$ cat src/rtl/seq_div_unit.sv
// seq_div_unit: iterative restoring divider, 2*width-bit dividend by width-bit divisor,
// valid/ready on both sides. Optional DIV_BACK2BACK_EN accepts a new operation on the result-consume edge.
module seq_div_unit #(
  parameter int width = 6
) (
  input  logic               clk,
  input  logic               rst_n,
  input  logic               in_valid,
  output logic               in_ready,
  input  logic [2*width-1:0] dividend,
  input  logic [width-1:0]   divisor,
  output logic               out_valid,
  input  logic               out_ready,
  output logic [width-1:0]   quotient,
  output logic [width-1:0]   remainder,
  output logic               div_by_zero,
  output logic               overflow
);

  localparam int CW = (width > 1) ? $clog2(width) : 1;

  typedef enum logic [1:0] {S_IDLE, S_CALC, S_DONE} state_t;

  state_t           r_state;
  state_t           w_state_next;
  logic             r_in_ready;
  logic             r_out_valid;
  logic [width-1:0] r_div;
  logic [width-1:0] r_part;
  logic [width-1:0] r_shq;
  logic [CW-1:0]    r_count;
  logic [width-1:0] r_quot;
  logic [width-1:0] r_rem;
  logic             r_dz;
  logic             r_ov;

  logic             w_accept;
  logic             w_in_ready;
  logic [width-1:0] w_hi;
  logic [width-1:0] w_lo;
  logic             w_err;
  logic             w_last;
  logic [width:0]   w_trial;
  logic             w_ge;
  logic [width-1:0] w_part_next;
  logic [width-1:0] w_shq_next;

  assign w_hi = dividend[2*width-1:width];
  assign w_lo = dividend[width-1:0];
  // The high half must be strictly below the divisor, otherwise the quotient needs more than width bits.
  assign w_err  = (divisor == '0) || (w_hi >= divisor);
  assign w_last = (r_count == CW'(width - 1));

  // One restoring step: bring in the next dividend bit, subtract if it fits.
  assign w_trial     = {r_part, r_shq[width-1]};
  assign w_ge        = (w_trial >= {1'b0, r_div});
  assign w_part_next = w_ge ? (w_trial[width-1:0] - r_div) : w_trial[width-1:0];
  assign w_shq_next  = {r_shq[width-2:0], w_ge};

  // State register; in_ready and out_valid are registered copies of the next state.
  always_ff @(posedge clk or negedge rst_n) begin
    if (!rst_n) begin
      r_state     <= S_IDLE;
      r_in_ready  <= 1'b0;
      r_out_valid <= 1'b0;
    end else begin
      // NOTE: sequential state uses non-blocking assignments so every register samples pre-edge values.
      r_state     <= w_state_next;
      r_in_ready  <= (w_state_next == S_IDLE);
      r_out_valid <= (w_state_next == S_DONE);
    end
  end

  // Next-state logic
  always_comb begin
    // NOTE: default first so no path leaves w_state_next unassigned and infers a latch.
    w_state_next = r_state;
    case (r_state)
      S_IDLE: begin
        if (w_accept) w_state_next = w_err ? S_DONE : S_CALC;
      end
      S_CALC: begin
        if (w_last) w_state_next = S_DONE;
      end
      S_DONE: begin
        if (w_accept)       w_state_next = w_err ? S_DONE : S_CALC;
        else if (out_ready) w_state_next = S_IDLE;
      end
      default: w_state_next = S_IDLE;
    endcase
  end

  // Output logic
  always_comb begin
`ifdef DIV_BACK2BACK_EN
    w_in_ready = r_in_ready | ((r_state == S_DONE) & out_ready);
`else
    w_in_ready = r_in_ready;
`endif
    w_accept = in_valid & w_in_ready;
  end

  assign in_ready    = w_in_ready;
  assign out_valid   = r_out_valid;
  assign quotient    = r_quot;
  assign remainder   = r_rem;
  assign div_by_zero = r_dz;
  assign overflow    = r_ov;

  // Datapath: operand capture, iteration, and result registers held until the next result.
  always_ff @(posedge clk or negedge rst_n) begin
    if (!rst_n) begin
      // NOTE: these are plain flops, not a memory, so they are cleared by the async reset like the FSM.
      r_div   <= '0;
      r_part  <= '0;
      r_shq   <= '0;
      r_count <= '0;
      r_quot  <= '0;
      r_rem   <= '0;
      r_dz    <= 1'b0;
      r_ov    <= 1'b0;
    end else if (w_accept) begin
      r_div   <= divisor;
      r_part  <= w_hi;
      r_shq   <= w_lo;
      r_count <= '0;
      r_dz    <= 1'b0;
      r_ov    <= 1'b0;
      if (divisor == '0) begin
        r_quot <= '1;
        r_rem  <= w_lo;
        r_dz   <= 1'b1;
      end else if (w_hi >= divisor) begin
        r_quot <= '1;
        r_rem  <= '0;
        r_ov   <= 1'b1;
      end
    end else if (r_state == S_CALC) begin
      r_part  <= w_part_next;
      r_shq   <= w_shq_next;
      r_count <= r_count + CW'(1);
      if (w_last) begin
        r_quot <= w_shq_next;
        r_rem  <= w_part_next;
      end
    end
  end

endmodule

$ cat config.mk
export PLATFORM = asap7
export DESIGN_NAME = seq_div_unit
export DESIGN_NICKNAME = d
export VERILOG_FILES = /design/src/rtl/seq_div_unit.sv
export SDC_FILE = /design/constraint.sdc
export NUM_CORES = 1
export LEC_CHECK = 0
export BUFFER_PORTS_ARGS = -buffer_cell BUFx2_ASAP7_75t_R
export CORE_MARGIN = 1.5
export CORE_UTILIZATION = 54
export CORNER = BC
export CTS_BUF_LIST = BUFx4_ASAP7_75t_R BUFx8_ASAP7_75t_R
export CTS_CLUSTER_SIZE = 10
export DETAILED_ROUTE_END_ITERATION = 10
export MAX_ROUTING_LAYER = M5
export PLACE_DENSITY = 0.8
export SLEW_MARGIN = 0
export SYNTH_ARGS = -nofsm -noshare
export SYNTH_HDL_FRONTEND = slang
export SYNTH_SLANG_ARGS = --single-unit
$ cat constraint.sdc
# times in ps, capacitances in fF
create_clock -name clk -period 240 [get_ports clk]
set_clock_uncertainty 15 [all_clocks]
set_input_delay 36 -clock clk [delete_from_list [all_inputs] [get_ports clk]]
set_output_delay 36 -clock clk [all_outputs]
set_load 0.5 [all_outputs]
# Word-level counts from Yosys, hierarchy flattened
# Index checks and enable logic that the tools add are counted.
word_totals:
  ff_bits: 39
  input_bits: 22
  out_inout_bits: 16
  elab_cells: 54
classes:
  add_sub_neg: 2
  n_lt_le_gt_ge: 2
  eq_ne: 5
  muxes: 26
  bitwise_logic: 1
  n_reduce_logical: 7
ops:
  columns: ["operator", "n"]
  rows:
  - ["$mux W6", 15]
  - ["$mux W2", 5]
  - ["$ge A7 B6 Y1", 1]
  - ["$ge A6 B6 Y1", 1]
  - ["$logic_not A6 Y1", 1]
  - ["$mux W3", 2]
  - ["$pmux W2 S3", 1]
  - ["$sub A6 B6 Y6", 1]
  - ["$eq A2 B2 Y1 const B", 2]
  - ["$logic_not A2 Y1", 2]
  - ["$reduce_bool A2 Y1", 2]
  - ["$add A3 B1 Y3 const B", 1]
  - ["$eq A3 B3 Y1 const B", 1]
  - ["$mux W1", 3]
  - ["$ne A3 B1 Y1 const B", 1]
  - ["$reduce_and A3 Y1", 1]
  - ["$eq A2 B1 Y1 const B", 1]
  - ["$and A1 B1 Y1", 1]
  - ["$logic_or A1 B1 Y1", 1]

# Depth between registers and ports, before layout
# Gate-level depths: netlist of the first run.
logic_depth:
  ltp_word: 6
  mapped_depth: 9

# Least setup slack after synthesis of the first run
# Ideal clock, no wire load.
synth_path:
  path_type: "reg-to-reg"
  startpoint: "register r_div[0]"
  endpoint: "register r_rem[4], in the netlist remainder[4]"
  setup_ps: 15.5
  arrival_time_ps: 207.2
  path_slack_ps: 2.3
  stages_incl_launch_ff: 10
  period_less_slack_ps: 237.7
  path_cell_list: "DFFASRHQNx1 INVx2 AND2x2 FAx1 MAJx2 MAJx2 XNOR2x2 OA21x2 OR3x1 AOI22x1"
synth_via:
  elab_chain_len: 5
  elab_cells_between_ends: 6
  cone_classes: "1 x add/sub; 1 x order compare; 4 x mux"
synth_rtl:
  columns: ["element", "line_no", "rtl"]
  rows:
  - ["start, declared", "28", "logic [width-1:0] r_div;"]
  - ["start signal, assigned", "123", "r_div <= divisor;"]
  - ["$sub A6 B6 Y6 / $ge A7 B6 Y1 (equally long branches)", "57, 56", null]
  - ["$mux W6 *", "57", "assign w_part_next = w_ge ? (w_trial[width-1:0] - r_div) : w_trial[width-1:0];"]
  - ["$mux W6 *", "142", "if (w_last) begin"]
  - ["$mux W6 *", "138", "end else if (r_state == S_CALC) begin"]
  - ["$mux W6 *", "122", "end else if (w_accept) begin"]
  - ["end signal, assigned", "131", "r_rem <= w_lo;"]
  - ["end signal, assigned", "144", "r_rem <= w_part_next;"]
  - ["end, declared", "33", "logic [width-1:0] r_rem;"]
# Mark *: on every way between the ends. The rest lies on a longest branch, timed or not. The select of a mux whose other input is x is not followed.
# A chain may end at the register's enable or synchronous reset.

# Final worst setup path of the first run
# Ends and elaborated chain as after synthesis.

==> impl_metrics.json, run 1 <==
{
  "cpMostUsedCell": "MAJx2",
  "synthTopCellsByArea": "DFFASRHQNx1, INVx1, AO21x1, NAND2x1, OR3x1",
  "crit_chain": "INVx2 -> AND2x4 -> FAx1 -> MAJx2 -> MAJx2 -> XNOR2x2 -> OA21x2 -> OR3x1 -> AOI22x1",
  "slowest_stage": "DFFASRHQNx1",
  "core-area_um2": 62.6,
  "yosysTopAreaCell": "DFFASRHQNx1",
  "min_period_over_period": 1.00,
  "die_x_um": 11.0,
  "combPwrFrac": 0.603,
  "path_max_fanout": 3,
  "postSynthAreaPerCell_um2": 0.138,
  "dp_slack_ps": -1.27,
  "root_buffer": "BUFx4",
  "grt-ovfl-total": 0,
  "worstPathRequired_ps": 253,
  "vias": 2649,
  "worstMarginPinSlew_ps": 130,
  "crit_path_max_incr_delay_ps": 48,
  "fp.dieH_um": 11.0,
  "wl_per_cell_um": 1.71,
  "nFillCells": 344,
  "crit_type": "flop to flop",
  "area.growth.synth_to_final_pct": 23.7,
  "synth-seq-area-share": 0.415,
  "rrSetupSlack_ps": -0.5,
  "portBuffers": 37,
  "drt-initial-drc-count": 62,
  "fin_util": 0.686,
  "holdWs_ps": -0.0877,
  "clk_pin_slew_ps": 17,
  "grt_use_total": 0.0906,
  "synth_top_area_frac": 0.415,
  "rsz0062_at_grt": "yes",
  "drc": 0,
  "htreeDepth": 2,
  "worstSkewPairLatency_ps": 42,
  "grt_max_degree": 39,
  "clock_tree.buffer_depth": 2,
  "io_pins": 38,
  "ys_seq_elements": 38,
  "p_sw_w": 0.000663,
  "status": "finished, violations left",
  "dp_hpwl_um": 522,
  "rr_worst_depth": 9,
  "startpoint": "r_div[0]",
  "violations": "hold timing, setup timing",
  "worstHoldEndpoint": "r_part[2]",
  "final_layout_size_suffix_gt1_frac": 0.370,
  "design_area_um2": 42.9,
  "relSlewSlack": 0.595,
  "hold_viol": 1,
  "clockPowerShare": 0.094,
  "first_pass_iters": 4,
  "slew_violations": 0,
  "grt_pass1_vias": 2434,
  "ir_drop_uv": 10000,
  "routed_via_density": 6.51,
  "synth_cells": 251,
  "design.die.area_um2": 121,
  "critPathBufInv": 1,
  "synth.yosys.warnings": 1,
  "fin_nets": 371,
  "p_int_w": 0.00101,
  "synthesis.area_um2": 34.7,
  "gp_congestion": 0.590,
  "endpoint_kind": "flop",
  "drt_wl_total_um": 694,
  "final_cell_mix": "BUFx2, INVx1, DFFASRHQNx1, TIEHIx1, AO21x1",
  "initial_core_util": 0.555,
  "grt_first_pass_wirelength_mm": 1.12,
  "synth_cell_types": 41,
  "maxCapViolCount": 0,
  "cp.arrival_ps": 254,
  "ant_nets": 0,
  "whs_path_depth": 3,
  "cts_buffers": 5,
  "start_kind": "flop",
  "rows": 29,
  "clock_sinks": 38,
  "r2r-start": "r_div[0]",
  "path_delay_family": "adder cells",
  "seqPwrFrac": 0.303,
  "hold_class": "primary input to flop",
  "r2r-end": "remainder[4]",
  "diodes": 0,
  "leakage_nw": 22.4,
  "p_per_area_nw_per_um2": 39100,
  "hp-start": "dividend[8]",
  "cts_tree": "done",
  "timing.final.ws_setup_ps": -0.538,
  "final_common_cell": "BUFx2",
  "setup_viol": 1,
  "p_sw_frac": 0.396,
  "dpl_cell_area_um2": 40.8,
  "fmaxAchievable_mhz": 4160,
  "period_minus_slack_ps": 241
}
sequential cells by signal (all words and copies together) (netlist names):
name	cells
remainder	6
in_ready	1
r_div	6
r_state	1
r_count	3
quotient	6
out_valid	1
overflow	1
r_part	6
div_by_zero	1
r_shq	6
layer usage:
metal	global-route usage	up-vias	wire length [µm]
M3	0.148	181	361
M4	0.0189	31	65
M6	-	0	0
M7	-	-	0
M5	0.0273	0	35
M2	0.144	1435	231
M1	-	1002	-
synth_stat cells (all sizes together):
cell type	count
INV	47
AOI22	9
AOI221	2
OA211	9
AND2	11
OA21	13
BUF	11
XOR2	3
NOR2	2
AND3	7
AOI21	6
OA22	1
TIEHI	1
OR4	2
AOI211	1
AO211	1
XNOR2	6
OAI21	4
FA	1
AO21	20
AO221	2
AO22	3
OA221	1
OR3	16
MAJ	4
DFFASRHQN	38
OR2	3
OAI22	1
AO32	5
NAND2	19
NOR3	2
final cells by class:
class / instances / area (µm²) / share of cell area
multi-input combinational: 154 / 17.2 / 0.402
sequential: 38 / 14.4 / 0.335
timing repair buffer: 64 / 4.94 / 0.115
inverter: 47 / 2.14 / 0.0499
tap: 58 / 1.69 / 0.0394
tie: 38 / 1.66 / 0.0387
clock buffer: 7 / 0.787 / 0.0183
clock inverter: 1 / 0.0583 / 0.00136
worst max-delay path by stage:
| stage | slack, ps | depth (start not counted) | to |
|---|---|---|---|
| 6_report | -0.5 | 9 | remainder[4] |
| 5_1_grt | -5 | 9 | remainder[4] |
| 4_1_cts | 0.6 | 9 | remainder[4] |
| 3_5_place_dp | -1 | 6 | remainder[3] |
| 3_3_place_gp | 1 | 6 | remainder[3] |
| 2_1_floorplan | 2 | 9 | remainder[4] |
tightest hold or removal path: cells and delay by family:
kind,cells,cell delay (ps)
AOI/OAI and AO/OA,1,13
buffers and inverters,2,19
what timing repair did:
action | in CTS | in global routing
cloned | 0 | 0
pin swaps | 0 | 1
setup buffers | 2 | 6
hold buffers | 7 | 1
gates resized for setup | 0 | 1
endpoints found under the hold margin | 7 | 1
endpoints found under the setup margin | 6 | 5
power groups by stage:
| stage | Clock, W | Sequential [W] | Combinational (W) |
|---|---|---|---|
| 2_1_floorplan | 0 | 0.000509 | 0.000811 |
| 3_3_place_gp | 0 | 0.000517 | 0.000940 |
| 3_5_place_dp | 0 | 0.000520 | 0.000949 |
| 4_1_cts | 0.000159 | 0.000508 | 0.000969 |
| 5_1_grt | 0.000166 | 0.000515 | 0.00105 |
| 6_report | 0.000158 | 0.000508 | 0.00101 |
stage by stage:
stage          setup TNS [ps]  instances  power, W
6_report               -0.538        407   0.00168
5_1_grt                 -5.43        407   0.00173
4_1_cts                     0        400   0.00164
3_5_place_dp            -1.90        383   0.00147
3_3_place_gp                0        383   0.00146
2_1_floorplan               0        288   0.00132
cells by family after synthesis:
kind of cell	after synthesis	synth area share
buf+inv	58	0.0886
fa+ha+maj	5	0.0214
xor+xnor	9	0.0420
compound gates	78	0.265
other cells	1	0.00126
flops	38	0.415
simple gates	62	0.166
No activity file was read; power rests on OpenSTA's default activity.
==> run 2, diff against run 1 <==
- CORE_UTILIZATION: 54 -> 53
- PLACE_DENSITY: 0.8 -> 0.79
==> run 2 against run 1 <==
Against the previous run:
- the flow finishes with violations (hold timing)
- core utilization down 0.83 points
- combinational power is essentially flat
- flip-flop and latch count did not move
- global-route usage down 0.16 points
- critical path type unchanged
- critical endpoint unchanged
==> impl_metrics.json, run 2 (synthesis gave the netlist of run 1 again) <==
{
  "fp.dieH_um": 11.1,
  "period_minus_slack_ps": 237,
  "grt-ovfl-total": 0,
  "first_pass_iters": 4,
  "cts_buffers": 5,
  "rsz0062_at_grt": "yes",
  "path_max_fanout": 3,
  "diodes": 0,
  "slew_violations": 0,
  "min_period_over_period": 0.988,
  "p_per_area_nw_per_um2": 38700,
  "core-area_um2": 63.0,
  "drc": 0,
  "ant_nets": 0,
  "cts_tree": "done",
  "initial_core_util": 0.551,
  "rows": 29,
  "design.die.area_um2": 123,
  "worstPathRequired_ps": 252,
  "rr_worst_depth": 9,
  "clock_sinks": 38,
  "final_layout_size_suffix_gt1_frac": 0.366,
  "grt_use_m2": 0.138,
  "r2r-start": "r_div[0]",
  "grt_use_total": 0.0890,
  "final_cell_mix": "BUFx2, INVx1, DFFASRHQNx1, TIEHIx1, AO21x1",
  "dp_slack_ps": 2.52,
  "endpoint_kind": "flop",
  "fmaxAchievable_mhz": 4220,
  "area.growth.synth_to_final_pct": 23.0,
  "fin_setup_tns_ps": 0,
  "leakage_nw": 22.2,
  "portBuffers": 37,
  "ir_drop_uv": 8960,
  "grt_max_degree": 39,
  "top_usage_layer": "M3",
  "worstSkewPairLatency_ps": 42,
  "htreeDepth": 2,
  "fin_nets": 370,
  "drt-initial-drc-count": 68,
  "r2r-end": "remainder[4]",
  "clk_pin_slew_ps": 18,
  "root_buffer": "BUFx4",
  "holdWs_ps": -0.561,
  "die_x_um": 11.1,
  "drt_wl_total_um": 678,
  "setup_viol": 0,
  "timing.final.ws_setup_ps": 2.84,
  "routed_via_density": 6.40,
  "rrSetupSlack_ps": 3,
  "maxCapViolCount": 0,
  "relSlewSlack": 0.626,
  "clock_tree.buffer_depth": 2,
  "gp_congestion": 0.606,
  "wl_per_cell_um": 1.67,
  "violations": "hold timing",
  "dp_hpwl_um": 528,
  "use_m3": 0.147,
  "grt_first_pass_wirelength_mm": 1.11,
  "hold_class": "primary input to asynchronous set/reset pin",
  "crit_type": "flop to flop",
  "worstMarginPinSlew_ps": 120,
  "fin_util": 0.678,
  "grt_util_m4": 0.0167,
  "io_pins": 38,
  "hold_viol": 2,
  "vias": 2593,
  "final_common_cell": "BUFx2",
  "grt_pass1_vias": 2483,
  "start_kind": "flop",
  "status": "finished, violations left",
  "cp.arrival_ps": 249
}
## run 2: cell types whose count changed in the layout (fill, tap and decap cells not counted)
cell   delta
BUFx8     -1
INVx4     +1
BUFx3     -1
INVx2     -1
## run 2: where the power goes
group / internal (W) / switching (W) / leakage (nW) / total [W]
registers: 0.000405 / 0.000102 / 4.55 / 0.000507
clock network: 0.0000624 / 0.0000772 / 0.522 / 0.000140
logic: 0.000526 / 0.000481 / 17.1 / 0.00101
## run 2: layout make-up
cell class / count / area [µm²]
Clock buffer: 6 / 0.612
Clock inverter: 1 / 0.0875
Fill cell: 365 / 20.3
Sequential cell: 38 / 14.4
Inverter: 47 / 2.14
Timing Repair Buffer: 63 / 4.86
Tie cell: 38 / 1.66
Tap cell: 58 / 1.69
Multi-Input combinational cell: 154 / 17.2
## run 2: how the worst max path moves through the flow
stage	startpoint	end	cells after the start
final	r_div[0]	remainder[4]	9
after global routing	r_div[0]	remainder[4]	9
after CTS	r_div[0]	remainder[4]	9
after detailed placement	r_part[0]	remainder[5]	7
after global placement	r_div[0]	remainder[4]	9
after floorplan	r_div[0]	remainder[4]	9
## run 2: metrics by stage
| stage | cells | area (µm²) | power (W) |
|---|---|---|---|
| 2_1_floorplan | 288 | 36.3 | 0.00132 |
| 3_3_place_gp | 385 | 40.9 | 0.00147 |
| 3_5_place_dp | 385 | 40.9 | 0.00148 |
| 4_1_cts | 400 | 42.2 | 0.00162 |
| 5_1_grt | 405 | 42.7 | 0.00171 |
| 6_report | 405 | 42.7 | 0.00165 |
## run 2: repair_timing
| action | in CTS | in global routing |
|---|---|---|
| endpoints found under the setup margin | 0 | 8 |
| setup buffers | 0 | 5 |
| hold endpoints to repair | 8 | 0 |
| gates resized for setup | 0 | 1 |
| hold buffers | 8 | 0 |
## run 2: critical path, stage by stage (launching register included)
cell	delay (ps)
DFFASRHQNx1	46
INVx2	10
AND2x4	15
FAx1	20
MAJx2	22
MAJx2	17
XNOR2x2	26
OA21x2	18
OR3x1	21
AOI22x1	11
## run 2: routing by layer
metal	routed length (µm)	part of all wire	vias to the layer above
M1	-	-	998
M3	349	0.51	155
M5	40	0.059	0
M2	238	0.35	1399
M7	0	0	-
M6	0	0	0
M4	49	0.072	41
==> run 3, diff against run 2 <==
--- a/config.mk
+++ b/config.mk
@@ -15,3 +15,3 @@
 export MAX_ROUTING_LAYER = M5
-export PLACE_DENSITY = 0.79
+export PLACE_DENSITY_LB_ADDON = 0.2
 export SLEW_MARGIN = 0
==> constraint.sdc (replaced) <==
# times in ps, capacitances in fF
create_clock -name clk -period 240 [get_ports clk]
set_clock_uncertainty 15 [all_clocks]
set_input_delay 72 -clock clk [delete_from_list [all_inputs] [get_ports clk]]
set_output_delay 72 -clock clk [all_outputs]
set_load 0.5 [all_outputs]
==> run 3 against run 2 <==
Against the previous run:
- the run ends with setup timing unresolved
- critical path depth did not move
- largest cell class unchanged
- sequential share of layout area decreased by 0.86 points
- core utilization is 1.8 points higher
- cell area increased by 2.6%
- worst hold slack better by 24 ps
==> impl_metrics.json, run 3 (synthesis gave the netlist of run 1 again) <==
{
  "violations": "setup timing",
  "clock_tree.buffer_depth": 2,
  "hp-start": "remainder[4]",
  "leakage_nw": 23.3,
  "status": "finished, violations left",
  "final_layout_size_suffix_gt1_frac": 0.388,
  "drt_wl_total_um": 711,
  "cp.arrival_ps": 255,
  "slowest_stage": "DFFASRHQNx1",
  "wl_m4_um": 66,
  "fp.dieH_um": 11.1,
  "worstHoldEndpoint": "remainder[4]",
  "grt_use_total": 0.0913,
  "rows": 29,
  "maxCapViolCount": 0,
  "initial_core_util": 0.551,
  "setup_viol": 1,
  "start_kind": "flop",
  "highest_layer": "M5",
  "diodes": 0,
  "dp_hpwl_um": 556,
  "rr_worst_depth": 9,
  "final_common_cell": "INVx1",
  "critPathBufInv": 1,
  "gp_congestion": 0.599,
  "fin_util": 0.696,
  "crit_chain": "INVx2 -> AND2x4 -> FAx1 -> MAJx2 -> MAJx2 -> XNOR2x2 -> OA21x2 -> OR3x1 -> AOI22x1",
  "relSlewSlack": 0.619,
  "p_per_area_nw_per_um2": 39700,
  "fin_cells": 416,
  "rrSetupSlack_ps": -0.1,
  "crit_path_max_incr_delay_ps": 47,
  "drt-initial-drc-count": 34,
  "placedCellCount": 400,
  "cts_tree": "done",
  "routed_via_density": 6.47,
  "io_pins": 38,
  "wl_per_cell_um": 1.71,
  "grt_pass1_vias": 2436,
  "p_total_w": 0.00174,
  "rsz0062_at_grt": "yes",
  "vias": 2690,
  "drc": 0,
  "period_minus_slack_ps": 240,
  "timing.final.ws_setup_ps": -0.104,
  "hold_viol": 0,
  "first_pass_iters": 3,
  "r2r-start": "r_div[0]",
  "holdWs_ps": 23.6,
  "root_buffer": "BUFx4",
  "area.growth.synth_to_final_pct": 26.2,
  "whs_path_depth": 1,
  "worstSkewPairLatency_ps": 43,
  "path_max_fanout": 3,
  "final_cell_mix": "INVx1, DFFASRHQNx1, TIEHIx1",
  "grt_first_pass_wirelength_mm": 1.11,
  "cts_buffers": 5,
  "core-area_um2": 63.0,
  "slew_violations": 0,
  "path_delay_family": "adder cells",
  "clk_pin_slew_ps": 19,
  "fin_nets": 380,
  "ir_drop_uv": 9550,
  "worstPathRequired_ps": 254,
  "worstMarginPinSlew_ps": 122,
  "grt_max_degree": 39,
  "fmaxAchievable_mhz": 4160,
  "endpoint_kind": "flop",
  "min_period_over_period": 1.00,
  "wl_m3_um": 355,
  "crit_type": "flop to flop",
  "r2r-end": "remainder[4]",
  "drt-m2-wl_um": 255,
  "ant_nets": 0,
  "hold_class": "flop to flop",
  "cts-hold-fix-buffers": 0,
  "htreeDepth": 2,
  "die_x_um": 11.1,
  "cpMostUsedCell": "MAJx2",
  "portBuffers": 37,
  "clock_sinks": 38,
  "grt-ovfl-total": 0,
  "design.die.area_um2": 123
}
## run 3: cell type report
class | count | area [µm²]
repair buffers | 73 | 5.96
flip-flops and latches | 38 | 14.4
well taps | 58 | 1.69
clock buffers | 5 | 0.510
fillers | 353 | 19.2
tie cells | 38 | 1.66
inverters | 47 | 2.14
multi-input cells | 154 | 17.3
clock inverters | 3 | 0.190
## run 3: through the flow
| step | area, µm² | TNS, ps | worst slack, ps |
|---|---|---|---|
| global placement | 42.4 | -49.7 | -5.84 |
| finish | 43.8 | -0.104 | -0.104 |
| global route | 43.8 | -4.07 | -4.07 |
| CTS | 43.2 | -0.217 | -0.217 |
| floorplan | 36.3 | 0 | 0.808 |
| detailed placement | 42.4 | -76.9 | -9.16 |
## run 3: worst reg2reg max path, delay by kind of cell, from the launching register on
family,cells,stage delay (ps)
buf+inv,1,10
flops,1,47
xor+xnor,1,27
fa+ha+maj,3,62
simple gates,2,38
compound gates,2,30
## run 3: layer usage
metal,track usage,vias up
M5,0.0260,0
M2,0.156,1471
M7,-,-
M1,-,1020
M6,-,0
M4,0.0186,29
M3,0.141,170
## run 3: worst max path at each step
stage	from	slack, ps	to	cells after the start
2_1_floorplan	dividend[7]	0.8	quotient[4]	8
3_3_place_gp	dividend[7]	-6	quotient[3]	8
3_5_place_dp	dividend[7]	-9	quotient[4]	8
4_1_cts	r_div[0]	-0.2	remainder[4]	9
5_1_grt	r_div[0]	-4	remainder[4]	9
6_report	r_div[0]	-0.1	remainder[4]	9
## run 3: timing repair
item	in CTS	in global routing
endpoints found under the hold margin	0	0
setup buffers	2	6
resized for setup	0	2
pin swaps	0	3
setup endpoints to repair	4	9
## run 3: where the power goes
| part | internal (W) | total [W] | switching [W] |
|---|---|---|---|
| Combinational | 0.000593 | 0.00110 | 0.000504 |
| Sequential | 0.000404 | 0.000505 | 0.000101 |
| Clock | 0.0000549 | 0.000139 | 0.0000845 |
